<file path="config.mk">
export PLATFORM = ihp-sg13g2
export DESIGN_NAME = pcpi_arbiter_flat
export DESIGN_NICKNAME = d
export VERILOG_FILES = /design/src/rtl/pcpi_arbiter_if.sv /design/src/rtl/pcpi_arbiter.sv /design/src/flat_wrapper.sv
export SDC_FILE = /design/constraint.sdc
export NUM_CORES = 1
export LEC_CHECK = 0
export BUFFER_PORTS_ARGS = -buffer_cell sg13g2_buf_2
export CORE_MARGIN = 20
export CORE_UTILIZATION = 53
export DETAILED_ROUTE_END_ITERATION = 10
export PLACE_DENSITY_LB_ADDON = 0.05
export SETUP_SLACK_MARGIN = 0.5
export SYNTH_ARGS = -nofsm -noshare
export SYNTH_HDL_FRONTEND = slang
export SYNTH_SLANG_ARGS = --single-unit
</file>
<file path="constraint.sdc">
create_clock -name clk -period 7.5 [get_ports clk]
set_input_delay 1.5 -clock clk [delete_from_list [all_inputs] [get_ports clk]]
set_output_delay 1.5 -clock clk [all_outputs]
set_load 0.005 [all_outputs]
</file>
<file path="src/rtl/pcpi_arbiter_if.sv">
// pcpi_arbiter_if: bundle of the requester-side and coprocessor-side PCPI
// signals handled by pcpi_arbiter.
//   req_valid/req_insn/req_rs1/req_rs2 : requests, requester i in word i
//   req_ready/req_wr/req_rd/req_busy   : responses back to the requesters
//   cp_valid/cp_insn/cp_rs1/cp_rs2     : request to the shared coprocessor
//   cp_ready/cp_wr/cp_rd               : coprocessor completion
//   grant_id/timeout_err               : arbitration status
// Modports: slave = arbiter view, master = environment view.
interface pcpi_arbiter_if #(
  parameter int unsigned NREQ = 2
);
  logic [NREQ-1:0]      req_valid;
  logic [32*NREQ-1:0]   req_insn;
  logic [32*NREQ-1:0]   req_rs1;
  logic [32*NREQ-1:0]   req_rs2;
  logic [NREQ-1:0]      req_ready;
  logic [NREQ-1:0]      req_wr;
  logic [31:0]          req_rd;
  logic [NREQ-1:0]      req_busy;

  logic                 cp_valid;
  logic [31:0]          cp_insn;
  logic [31:0]          cp_rs1;
  logic [31:0]          cp_rs2;
  logic                 cp_ready;
  logic                 cp_wr;
  logic [31:0]          cp_rd;

  logic [1:0]           grant_id;
  logic                 timeout_err;

  modport slave (
    input  req_valid, req_insn, req_rs1, req_rs2,
    input  cp_ready, cp_wr, cp_rd,
    output req_ready, req_wr, req_rd, req_busy,
    output cp_valid, cp_insn, cp_rs1, cp_rs2,
    output grant_id, timeout_err
  );

  modport master (
    output req_valid, req_insn, req_rs1, req_rs2,
    output cp_ready, cp_wr, cp_rd,
    input  req_ready, req_wr, req_rd, req_busy,
    input  cp_valid, cp_insn, cp_rs1, cp_rs2,
    input  grant_id, timeout_err
  );
endinterface

</file>
<file path="src/rtl/pcpi_arbiter.sv">
// pcpi_arbiter: round-robin arbiter sharing one PCPI coprocessor between
// NREQ (2..4) requesters. Only M-extension and CUSTOM_OPCODE instructions
// are eligible. A grant is held for the whole operation, the result is
// registered back to the winner one cycle after cp_ready, and a watchdog
// forces a release (rd=0, wr=0, timeout_err pulse) after TIMEOUT cycles.
// Ports:
//   clk   : clock, rising edge
//   reset : asynchronous, active-high
//   bus   : pcpi_arbiter_if.slave (requester and coprocessor signals)
module pcpi_arbiter #(
  parameter int unsigned NREQ          = 2,
  parameter logic [6:0]  CUSTOM_OPCODE = 7'b0001011,
  parameter int unsigned TIMEOUT       = 64
) (
  input  logic           clk,
  input  logic           reset,
  pcpi_arbiter_if.slave  bus
);

  localparam int unsigned     CW       = $clog2(TIMEOUT + 1);
  localparam logic [CW-1:0]   CNT_LAST = CW'(TIMEOUT - 1);

  typedef enum logic [1:0] {
    IDLE = 2'd0,
    BUSY = 2'd1,
    RESP = 2'd2
  } state_t;

  state_t          state_q;
  state_t          state_d;

  logic [1:0]      grant_q;
  logic [CW-1:0]   cnt_q;
  logic [31:0]     insn_q;
  logic [31:0]     rs1_q;
  logic [31:0]     rs2_q;
  logic [31:0]     rd_q;
  logic            wr_q;
  logic            err_q;
  logic            served_q;

  logic [NREQ-1:0] elig;
  logic [NREQ-1:0] cand;
  logic [NREQ-1:0] grant_oh;
  logic [NREQ-1:0] pick_oh;
  logic [1:0]      pick_idx;
  logic            pick_found;
  logic [31:0]     sel_insn;
  logic [31:0]     sel_rs1;
  logic [31:0]     sel_rs2;

  logic            grant_en;
  logic            cap_ready;
  logic            cap_timeout;

  // Eligibility: MUL/DIV (OP opcode with funct7=0000001) or the custom opcode.
  always_comb begin
    elig = '0;
    for (int unsigned i = 0; i < NREQ; i++) begin
      elig[i] = bus.req_valid[i] &&
                (((bus.req_insn[32*i +: 7] == 7'b0110011) &&
                  (bus.req_insn[32*i+25 +: 7] == 7'b0000001)) ||
                 (bus.req_insn[32*i +: 7] == CUSTOM_OPCODE));
    end
  end

  always_comb begin
    grant_oh = '0;
    for (int unsigned i = 0; i < NREQ; i++) begin
      grant_oh[i] = ({30'd0, grant_q} == i);
    end
  end

  // The requester answered in the previous RESP still shows req_valid for
  // one more cycle; hide it so the stale request is not granted again.
  assign cand = elig & ~(served_q ? grant_oh : '0);

  // Round-robin search starting at grant_q+1, written with constant
  // indices only so the selection stays a flat mux.
  always_comb begin
    pick_found = 1'b0;
    pick_idx   = grant_q;
    pick_oh    = '0;
    for (int unsigned k = 1; k <= NREQ; k++) begin
      for (int unsigned i = 0; i < NREQ; i++) begin
        if (!pick_found && cand[i] &&
            (i == (({30'd0, grant_q} + k) % NREQ))) begin
          pick_found = 1'b1;
          pick_idx   = 2'(i);
          pick_oh[i] = 1'b1;
        end
      end
    end
  end

  always_comb begin
    sel_insn = '0;
    sel_rs1  = '0;
    sel_rs2  = '0;
    for (int unsigned i = 0; i < NREQ; i++) begin
      if (pick_oh[i]) begin
        sel_insn = bus.req_insn[32*i +: 32];
        sel_rs1  = bus.req_rs1[32*i +: 32];
        sel_rs2  = bus.req_rs2[32*i +: 32];
      end
    end
  end

  // State register
  always_ff @(posedge clk or posedge reset) begin
    if (reset) begin
      state_q <= IDLE;
    end else begin
      state_q <= state_d;
    end
  end

  // Next state and state-decoded outputs
  always_comb begin
    state_d         = state_q;
    grant_en        = 1'b0;
    cap_ready       = 1'b0;
    cap_timeout     = 1'b0;
    bus.cp_valid    = 1'b0;
    bus.req_busy    = '0;
    bus.req_ready   = '0;
    bus.req_wr      = '0;
    bus.req_rd      = '0;
    bus.timeout_err = 1'b0;
    unique case (state_q)
      IDLE: begin
        if (pick_found) begin
          grant_en = 1'b1;
          state_d  = BUSY;
        end
      end
      BUSY: begin
        bus.cp_valid = 1'b1;
        bus.req_busy = grant_oh;
        // cp_ready takes priority over a watchdog expiry in the same cycle.
        if (bus.cp_ready) begin
          cap_ready = 1'b1;
          state_d   = RESP;
        end else if (cnt_q == CNT_LAST) begin
          cap_timeout = 1'b1;
          state_d     = RESP;
        end
      end
      RESP: begin
        bus.req_ready   = grant_oh;
        bus.req_wr      = wr_q ? grant_oh : '0;
        bus.req_rd      = rd_q;
        bus.timeout_err = err_q;
        state_d         = IDLE;
      end
      default: begin
        state_d = IDLE;
      end
    endcase
  end

  // Grant, operand latch, watchdog and result capture
  always_ff @(posedge clk or posedge reset) begin
    if (reset) begin
      grant_q  <= 2'(NREQ - 1);
      cnt_q    <= '0;
      insn_q   <= '0;
      rs1_q    <= '0;
      rs2_q    <= '0;
      rd_q     <= '0;
      wr_q     <= 1'b0;
      err_q    <= 1'b0;
      served_q <= 1'b0;
    end else begin
      served_q <= (state_q == RESP);

      if (grant_en) begin
        grant_q <= pick_idx;
        insn_q  <= sel_insn;
        rs1_q   <= sel_rs1;
        rs2_q   <= sel_rs2;
        cnt_q   <= '0;
      end else if (state_q == BUSY) begin
        cnt_q <= cnt_q + CW'(1);
      end

      if (cap_ready) begin
        rd_q <= bus.cp_rd;
        wr_q <= bus.cp_wr;
      end else if (cap_timeout) begin
        rd_q  <= '0;
        wr_q  <= 1'b0;
        err_q <= 1'b1;
      end

      if (state_q == RESP) begin
        err_q <= 1'b0;
      end
    end
  end

  assign bus.grant_id = grant_q;
  assign bus.cp_insn  = insn_q;
  assign bus.cp_rs1   = rs1_q;
  assign bus.cp_rs2   = rs2_q;

endmodule

</file>
<file path="src/flat_wrapper.sv">
// flat-port wrapper written by rule: the top's interface ports become plain ports
module pcpi_arbiter_flat 
#(
  parameter int unsigned NREQ          = 2,
  parameter logic [6:0]  CUSTOM_OPCODE = 7'b0001011,
  parameter int unsigned TIMEOUT       = 64
)
  (clk, reset, bus_req_valid, bus_req_insn, bus_req_rs1, bus_req_rs2, bus_cp_ready, bus_cp_wr, bus_cp_rd, bus_req_ready, bus_req_wr, bus_req_rd, bus_req_busy, bus_cp_valid, bus_cp_insn, bus_cp_rs1, bus_cp_rs2, bus_grant_id, bus_timeout_err);
  pcpi_arbiter_if #(.NREQ(NREQ)) bus_i ();
  input  logic clk;
  input  logic reset;
  input wire logic [$bits(bus_i.req_valid)-1:0] bus_req_valid;
  input wire logic [$bits(bus_i.req_insn)-1:0] bus_req_insn;
  input wire logic [$bits(bus_i.req_rs1)-1:0] bus_req_rs1;
  input wire logic [$bits(bus_i.req_rs2)-1:0] bus_req_rs2;
  input wire logic [$bits(bus_i.cp_ready)-1:0] bus_cp_ready;
  input wire logic [$bits(bus_i.cp_wr)-1:0] bus_cp_wr;
  input wire logic [$bits(bus_i.cp_rd)-1:0] bus_cp_rd;
  output wire logic [$bits(bus_i.req_ready)-1:0] bus_req_ready;
  output wire logic [$bits(bus_i.req_wr)-1:0] bus_req_wr;
  output wire logic [$bits(bus_i.req_rd)-1:0] bus_req_rd;
  output wire logic [$bits(bus_i.req_busy)-1:0] bus_req_busy;
  output wire logic [$bits(bus_i.cp_valid)-1:0] bus_cp_valid;
  output wire logic [$bits(bus_i.cp_insn)-1:0] bus_cp_insn;
  output wire logic [$bits(bus_i.cp_rs1)-1:0] bus_cp_rs1;
  output wire logic [$bits(bus_i.cp_rs2)-1:0] bus_cp_rs2;
  output wire logic [$bits(bus_i.grant_id)-1:0] bus_grant_id;
  output wire logic [$bits(bus_i.timeout_err)-1:0] bus_timeout_err;
  assign bus_i.req_valid = bus_req_valid;
  assign bus_i.req_insn = bus_req_insn;
  assign bus_i.req_rs1 = bus_req_rs1;
  assign bus_i.req_rs2 = bus_req_rs2;
  assign bus_i.cp_ready = bus_cp_ready;
  assign bus_i.cp_wr = bus_cp_wr;
  assign bus_i.cp_rd = bus_cp_rd;
  assign bus_req_ready = bus_i.req_ready;
  assign bus_req_wr = bus_i.req_wr;
  assign bus_req_rd = bus_i.req_rd;
  assign bus_req_busy = bus_i.req_busy;
  assign bus_cp_valid = bus_i.cp_valid;
  assign bus_cp_insn = bus_i.cp_insn;
  assign bus_cp_rs1 = bus_i.cp_rs1;
  assign bus_cp_rs2 = bus_i.cp_rs2;
  assign bus_grant_id = bus_i.grant_id;
  assign bus_timeout_err = bus_i.timeout_err;
  pcpi_arbiter #(.NREQ(NREQ), .CUSTOM_OPCODE(CUSTOM_OPCODE), .TIMEOUT(TIMEOUT)) u_core (.clk(clk), .reset(reset), .bus(bus_i));
endmodule
</file>
Word-level counts from Yosys, hierarchy flattened
Index checks and enable logic that the tools add are counted.

storage, ports and cells
  register bits = 142
  latch bits = 0
  memory bits (writable) = 0
  ROM bits = 0
  input port bits = 230
  output and inout bits = 138
  logic and storage cells = 100
  memories kept = 0

operators by class
  add/subtract/negate cells = 3
  multiply operators = 0
  divide/modulo/power cells = 0
  $lt $le $gt $ge = 0
  eq/ne operators = 13
  shift-type cells = 0
  multiplexer cells = 45
  bitwise logic cells = 2
  reduce and logical (&&, ||, !) cells = 27

operator list
  operator                                               number
  two-way mux 32 bit                                     9
  zero test 32 bit                                       2
  two-way mux 2 bit                                      12
  == test 7 x 6 -> 1 bit, second input constant          3
  two-way mux 1 bit                                      21
  == test 7 x 1 -> 1 bit, second input constant          2
  == test 7 x 4 -> 1 bit, second input constant          2
  two-way mux 7 bit                                      2
  logical AND 1 bit                                      11
  adder 7 x 1 -> 7 bit, second input constant            1
  AND reduction 2 bit                                    3
  nonzero test 2 bit                                     3
  == test 2 x 1 -> 1 bit, second input constant          2
  zero test 2 bit                                        2
  case mux 2 bit (2 select lines)                        1
  nonzero test 4 bit                                     1
  zero test 1 bit                                        3
  inequality test 3 x 2 -> 1 bit, second input constant  1
  adder 1 bit, second input constant                     2
  bitwise AND 2 bit                                      1
  == test 2 bit, second input constant                   1
  logical OR 1 bit                                       2
  inequality test 2 x 1 -> 1 bit, second input constant  1
  inequality test 2 bit, second input constant           1
  inverter 2 bit                                         1

Depth between registers and ports, before layout
  depth after elaboration = 22
  mapped depth = 9
  depth with buffers taken out = 5

Worst setup path before layout
OpenSTA, ideal clock, no wires.

  path kind = input-to-reg
  start = input port bus_req_insn[29]
  end = register u_core.insn_q[10] (netlist: u_core.bus.cp_insn[10])
  library setup time = 121 ps
  data arrival time = 2,340 ps
  required time = 7,379 ps
  path slack = 5,039 ps
  cell stages on the path = 7
  path buffers = 2
  cell sequence = or4_1 nor4_2 or2_2 buf_16 buf_16 nand4_1 nand3_1

on the way
  cells in the longest elaborated chain, start to end = 21
  elaborated cells between the ends (all ways) = 26
  those cells by class = eq/ne (1); mux (11); bitwise (1); reduce/logical (13)

ends and longest elaborated chain
  element                         RTL line             RTL
  from (decl)                     flat_wrapper.sv:13   input wire logic [$bits(bus_i.req_insn)-1:0] bus_req_insn;
  == test 7 x 1 -> 1 bit (*)      pcpi_arbiter.sv:62   (bus.req_insn[32*i+25 +: 7] == 7'b0000001)) ||
  logical AND 1 bit (*)           pcpi_arbiter.sv:61   (((bus.req_insn[32*i +: 7] == 7'b0110011) &&
  logical OR 1 bit (*)            pcpi_arbiter.sv:62
  logical AND 1 bit (*)           pcpi_arbiter.sv:60   elig[i] = bus.req_valid[i] &&
  bitwise AND 2 bit (*)           pcpi_arbiter.sv:76   assign cand = elig & ~(served_q ? grant_oh : '0);
  logical AND 1 bit               pcpi_arbiter.sv:86   if (!pick_found && cand[i] &&
  two-way mux 1 bit               pcpi_arbiter.sv:86
  zero test 1 bit                 pcpi_arbiter.sv:86
  [... 3 more ...]                n/a
  zero test 1 bit                 pcpi_arbiter.sv:86
  logical AND 1 bit (2 in a row)  pcpi_arbiter.sv:86
  two-way mux 1 bit               pcpi_arbiter.sv:86
  zero test 1 bit                 pcpi_arbiter.sv:86
  logical AND 1 bit (2 in a row)  pcpi_arbiter.sv:86
  two-way mux 1 bit               pcpi_arbiter.sv:86
  two-way mux 1 bit               pcpi_arbiter.sv:132  if (pick_found) begin
  two-way mux 1 bit               pcpi_arbiter.sv:130  unique case (state_q)
  to (signal assigned)            pcpi_arbiter.sv:179  insn_q <= sel_insn;
  to (decl)                       pcpi_arbiter.sv:34   logic [31:0] insn_q;

Mark *: on every way between the ends. The rest lies on a longest branch, timed or not.
A chain may end at the register's enable or synchronous reset.

Worst setup path in the final report
  start = input port bus_req_insn[29]
  end = register u_core.rs1_q[25] (netlist: u_core.bus.cp_rs1[25])

on the way
  cells in the longest elaborated chain, start to end = 21
  elaborated cells between the ends (all ways) = 26
  those cells by class = eq/ne (1); mux (11); bitwise (1); reduce/logical (13)

ends and longest elaborated chain
  element                         RTL line             RTL
  == test 7 x 1 -> 1 bit (*)      pcpi_arbiter.sv:62
  logical AND 1 bit (*)           pcpi_arbiter.sv:61
  logical OR 1 bit (*)            pcpi_arbiter.sv:62
  logical AND 1 bit (*)           pcpi_arbiter.sv:60
  bitwise AND 2 bit (*)           pcpi_arbiter.sv:76
  logical AND 1 bit               pcpi_arbiter.sv:86
  two-way mux 1 bit               pcpi_arbiter.sv:86
  zero test 1 bit                 pcpi_arbiter.sv:86
  [... 3 more ...]                n/a
  zero test 1 bit                 pcpi_arbiter.sv:86
  logical AND 1 bit (2 in a row)  pcpi_arbiter.sv:86
  two-way mux 1 bit               pcpi_arbiter.sv:86
  zero test 1 bit                 pcpi_arbiter.sv:86
  logical AND 1 bit (2 in a row)  pcpi_arbiter.sv:86
  two-way mux 1 bit               pcpi_arbiter.sv:86
  two-way mux 1 bit               pcpi_arbiter.sv:132
  two-way mux 1 bit               pcpi_arbiter.sv:130
  to (signal assigned)            pcpi_arbiter.sv:180  rs1_q <= sel_rs1;
  to (decl)                       pcpi_arbiter.sv:35   logic [31:0] rs1_q;

Marks and branches as above.

==> flow_metrics.py <==
metrics = {
    "outcome": {
        "status": "finished, violations left",
        "violations": "max-fanout violations",
    },
    "clock_tree": {
        "clockRootBuffer": "buf_8",
        "cts_setup_buffers": 0,
        "cts_buffers": 49,
        "ctsResizeCount": 0,
        "hold_buffers": 0,
        "htreeDepth": 5,
        "clk_pin_slew_worst_paths_ns": 0.03,
        "cts_tree": "built",
        "max-clock-path-buffers": 3,
        "clk_latency_ns": 0.37,
        "cts_sinks": 137,
    },
    "yosys": {
        "ys_ff_latch": 137,
        "yosys_warnings": 1,
        "synth_flop_cell": "dfrbpq_1",
        "ys_types": 33,
        "synthesis.area_um2": 13400,
        "synth_area_per_cell_um2": 17.1,
        "syn_inst": 784,
        "yosysSeqAreaShare_pct": 50.0,
    },
    "floorplan": {
        "die_area_um2": 39600,
        "start_util_pct": 54.5,
        "core_area_um2": 24600,
        "tap_cells": 0,
        "die_w_um": 199,
        "num_rows": 41,
        "num_io_pins": 368,
        "fp.dieH_um": 199,
    },
    "detailed_routing": {
        "drt_drc_violations_left": 0,
        "initialDrtViolationCount": 543,
        "drt_wl_total_mm": 39.4,
        "viasPerCell": 6.11,
        "final_antenna_net_count": 0,
        "wl_per_cell_um": 31.4,
        "num_vias": 7662,
        "drtPass1Iterations": 5,
    },
    "setup_path": {
        "max_stage_delay_ns": 0.22,
        "critPathTopFamily": "buffers and inverters",
        "worstSetupEndpointType": "flip-flop",
        "worst_setup_path_start_kind": "primary input",
        "crit_top_cell": "buf_1",
        "crit_path_start": "bus_req_insn[29]",
        "crit_type": "primary input to flip-flop",
        "crit_fanout": 8,
        "cp.arrival_ns": 3.41,
        "cp_slowest_cell": "or4_1",
        "crit_buf_inv": 6,
        "crit_chain": "buf_2 -> or4_1 -> nor4_2 -> or2_2 -> buf_1 -> buf_1 -> buf_1 -> buf_1 -> buf_1 -> nand4_1 -> nand3_1",
        "worstReg2RegStart": "u_core.bus.grant_id[0]$_DFFE_PP1P_",
        "required_ns": 7.74,
    },
    "hold_path": {
        "hp-start": "u_core.bus.cp_insn[13]$_DFFE_PP0P_",
        "hold_class": "flip-flop to flip-flop",
    },
    "power": {
        "p_per_area_nw_per_um2": 130,
        "fin_total_pwr_mw": 2.31,
        "ir_drop_mv": 2.39,
        "leakage_nw": 556,
    },
    "sta": {
        "hold_viol": 0,
        "fin_skew_ns": 0.00680,
        "slew_viol_final": 0,
        "tns_ns": 0,
        "fmax_mhz": 316,
        "min_period_ns": 3.17,
        "timing.hold.ws_ns": 0.302,
        "drv_fanout": 1,
        "worst_slew_pin_slew_ns": 0.320,
        "setup_viol": 0,
        "post-route-period-util_pct": 42.2,
        "slew_headroom_pct": 87.2,
        "rsz0062_at_grt": "no",
    },
    "layout": {
        "area_delta_synth_final_pct": 32.5,
        "antennaDiodeCount": 0,
        "final_common_cell": "buf_2",
        "final_layout_size_suffix_gt1_share_pct": 33.4,
        "num-nets-final": 1477,
        "layout_common_cells": "364 x buf_2, 273 x nand3_1, 138 x buf_1, 137 x dfrbpq_1, 96 x nand4_1",
    },
    "grt": {
        "grt_max_degree": 17,
        "grt_pass1_vias": 7801,
        "antenna_found_initial": 0,
        "overflow": 0,
        "grt_pass1_wl_mm": 56.9,
        "use_metal3_pct": 20.5,
        "use_metal4_pct": 0.530,
        "track_usage_pct": 12.8,
        "grt_util_metal2_pct": 31.7,
        "grt-busiest-layer": "Metal2",
    },
    "job": {
        "maxCapViolCount": 0,
    },
    "placed_design": {
        "gp_congestion": 0.649,
        "hpwl_mm": 32.3,
        "io_buffers": 364,
    },
}
registers in the layout (all words and copies together), names as in the netlist:
| register | cells |
|---|---|
| u_core.bus.grant_id | 1 |
| u_core.served_q | 1 |
| u_core.cnt_q | 7 |
| u_core.rd_q | 32 |
| u_core.err_q | 1 |
| u_core.bus.cp_rs1 | 32 |
| u_core.wr_q | 1 |
| u_core.bus.cp_rs2 | 32 |
| u_core.state_q | 2 |
| u_core.bus.cp_insn | 28 |
power by group:
| group | internal [mW] | switching [mW] |
|---|---|---|
| logic | 0.108 | 0.0986 |
| registers | 1.16 | 0.0465 |
| clock network | 0.635 | 0.262 |
worst register-to-register path, stage by stage, from the launching register on:
cell and delay (ns):
dfrbpq_1 0.22, inv_2 0.10, nor3_1 0.07, o21ai_1 0.13, buf_1 0.30, buf_1 0.21, buf_1 0.19, buf_1 0.16
buf_1 0.20, nand4_1 0.18, nand3_1 0.07
metal layers:
layer	vias to the layer above	wire [um]
Metal5	-	1
Metal4	2	1780
Metal2	3541	19800
Metal3	232	17800
Metal1	3887	-
Yosys cell counts (all sizes together) (2+ instances only):
cell,n,area (um2)
nor4,3,54.4
xor2,2,29.0
buf,92,1520
a21oi,4,41.7
nand2b,11,99.8
and2,43,390
nand3,273,2480
nand2,8,61.7
dfrbpq,137,6710
inv,39,214
or4,2,29.0
nor2,11,79.8
nand4,96,1050
nor2b,4,36.3
o21ai,9,81.6
a22oi,34,369
nor3,6,54.4
and4,2,29.0
or2,2,20.0
a21o,2,25.4
layout make-up:
class,instances,area (um2)
Fill cell,1190,6850
Sequential cell,137,6710
Multi-Input combinational cell,515,4960
Timing Repair Buffer,502,4300
Clock buffer,49,1500
Inverter,39,214
Clock inverter,9,49.0
Tie cell,3,21.8
worst paths after layout:
kind | to | slack [ns] | cells after the start
max | u_core.bus.cp_rs1[25]$_DFFE_PP0P_ | 4.33 | 11
min | u_core.bus.cp_insn[13]$_DFFE_PP0P_ | 0.30 | 2
max reg2reg | u_core.bus.cp_rs1[25]$_DFFE_PP0P_ | 5.53 | 10
min reg2reg | u_core.bus.cp_insn[13]$_DFFE_PP0P_ | 0.30 | 2
max in group asynchronous | u_core.rd_q[23]$_DFFE_PP0P_ | 4.50 | 8
min in group asynchronous | u_core.bus.cp_rs2[30]$_DFFE_PP0P_ | 1.52 | 2
per-stage QoR:
stage | instances | setup slack [ns] | util, % | cell area [um2]
global route | 1254 | 4.24 | 72.2 | 17800
floorplan | 786 | 3.45 | - | 13400
detailed placement | 1196 | 4.07 | 65.9 | 16200
global placement | 1196 | 4.14 | 65.9 | 16200
finish | 1254 | 4.33 | 72.2 | 17800
CTS | 1254 | 4.38 | 72.2 | 17800
cells by family (layout without fill, tap and decap cells):
| group | count (synthesis) | after routing | share of synthesized area (%) |
|---|---|---|---|
| compound gates | 49 | 49 | 3.86 |
| xor+xnor | 3 | 3 | 0.325 |
| buf+inv | 131 | 599 | 12.9 |
| flops | 137 | 137 | 50.0 |
| other cells | 1 | 3 | 0.0541 |
| simple gates | 463 | 463 | 32.8 |
No activity file was read; power rests on OpenSTA's default activity.
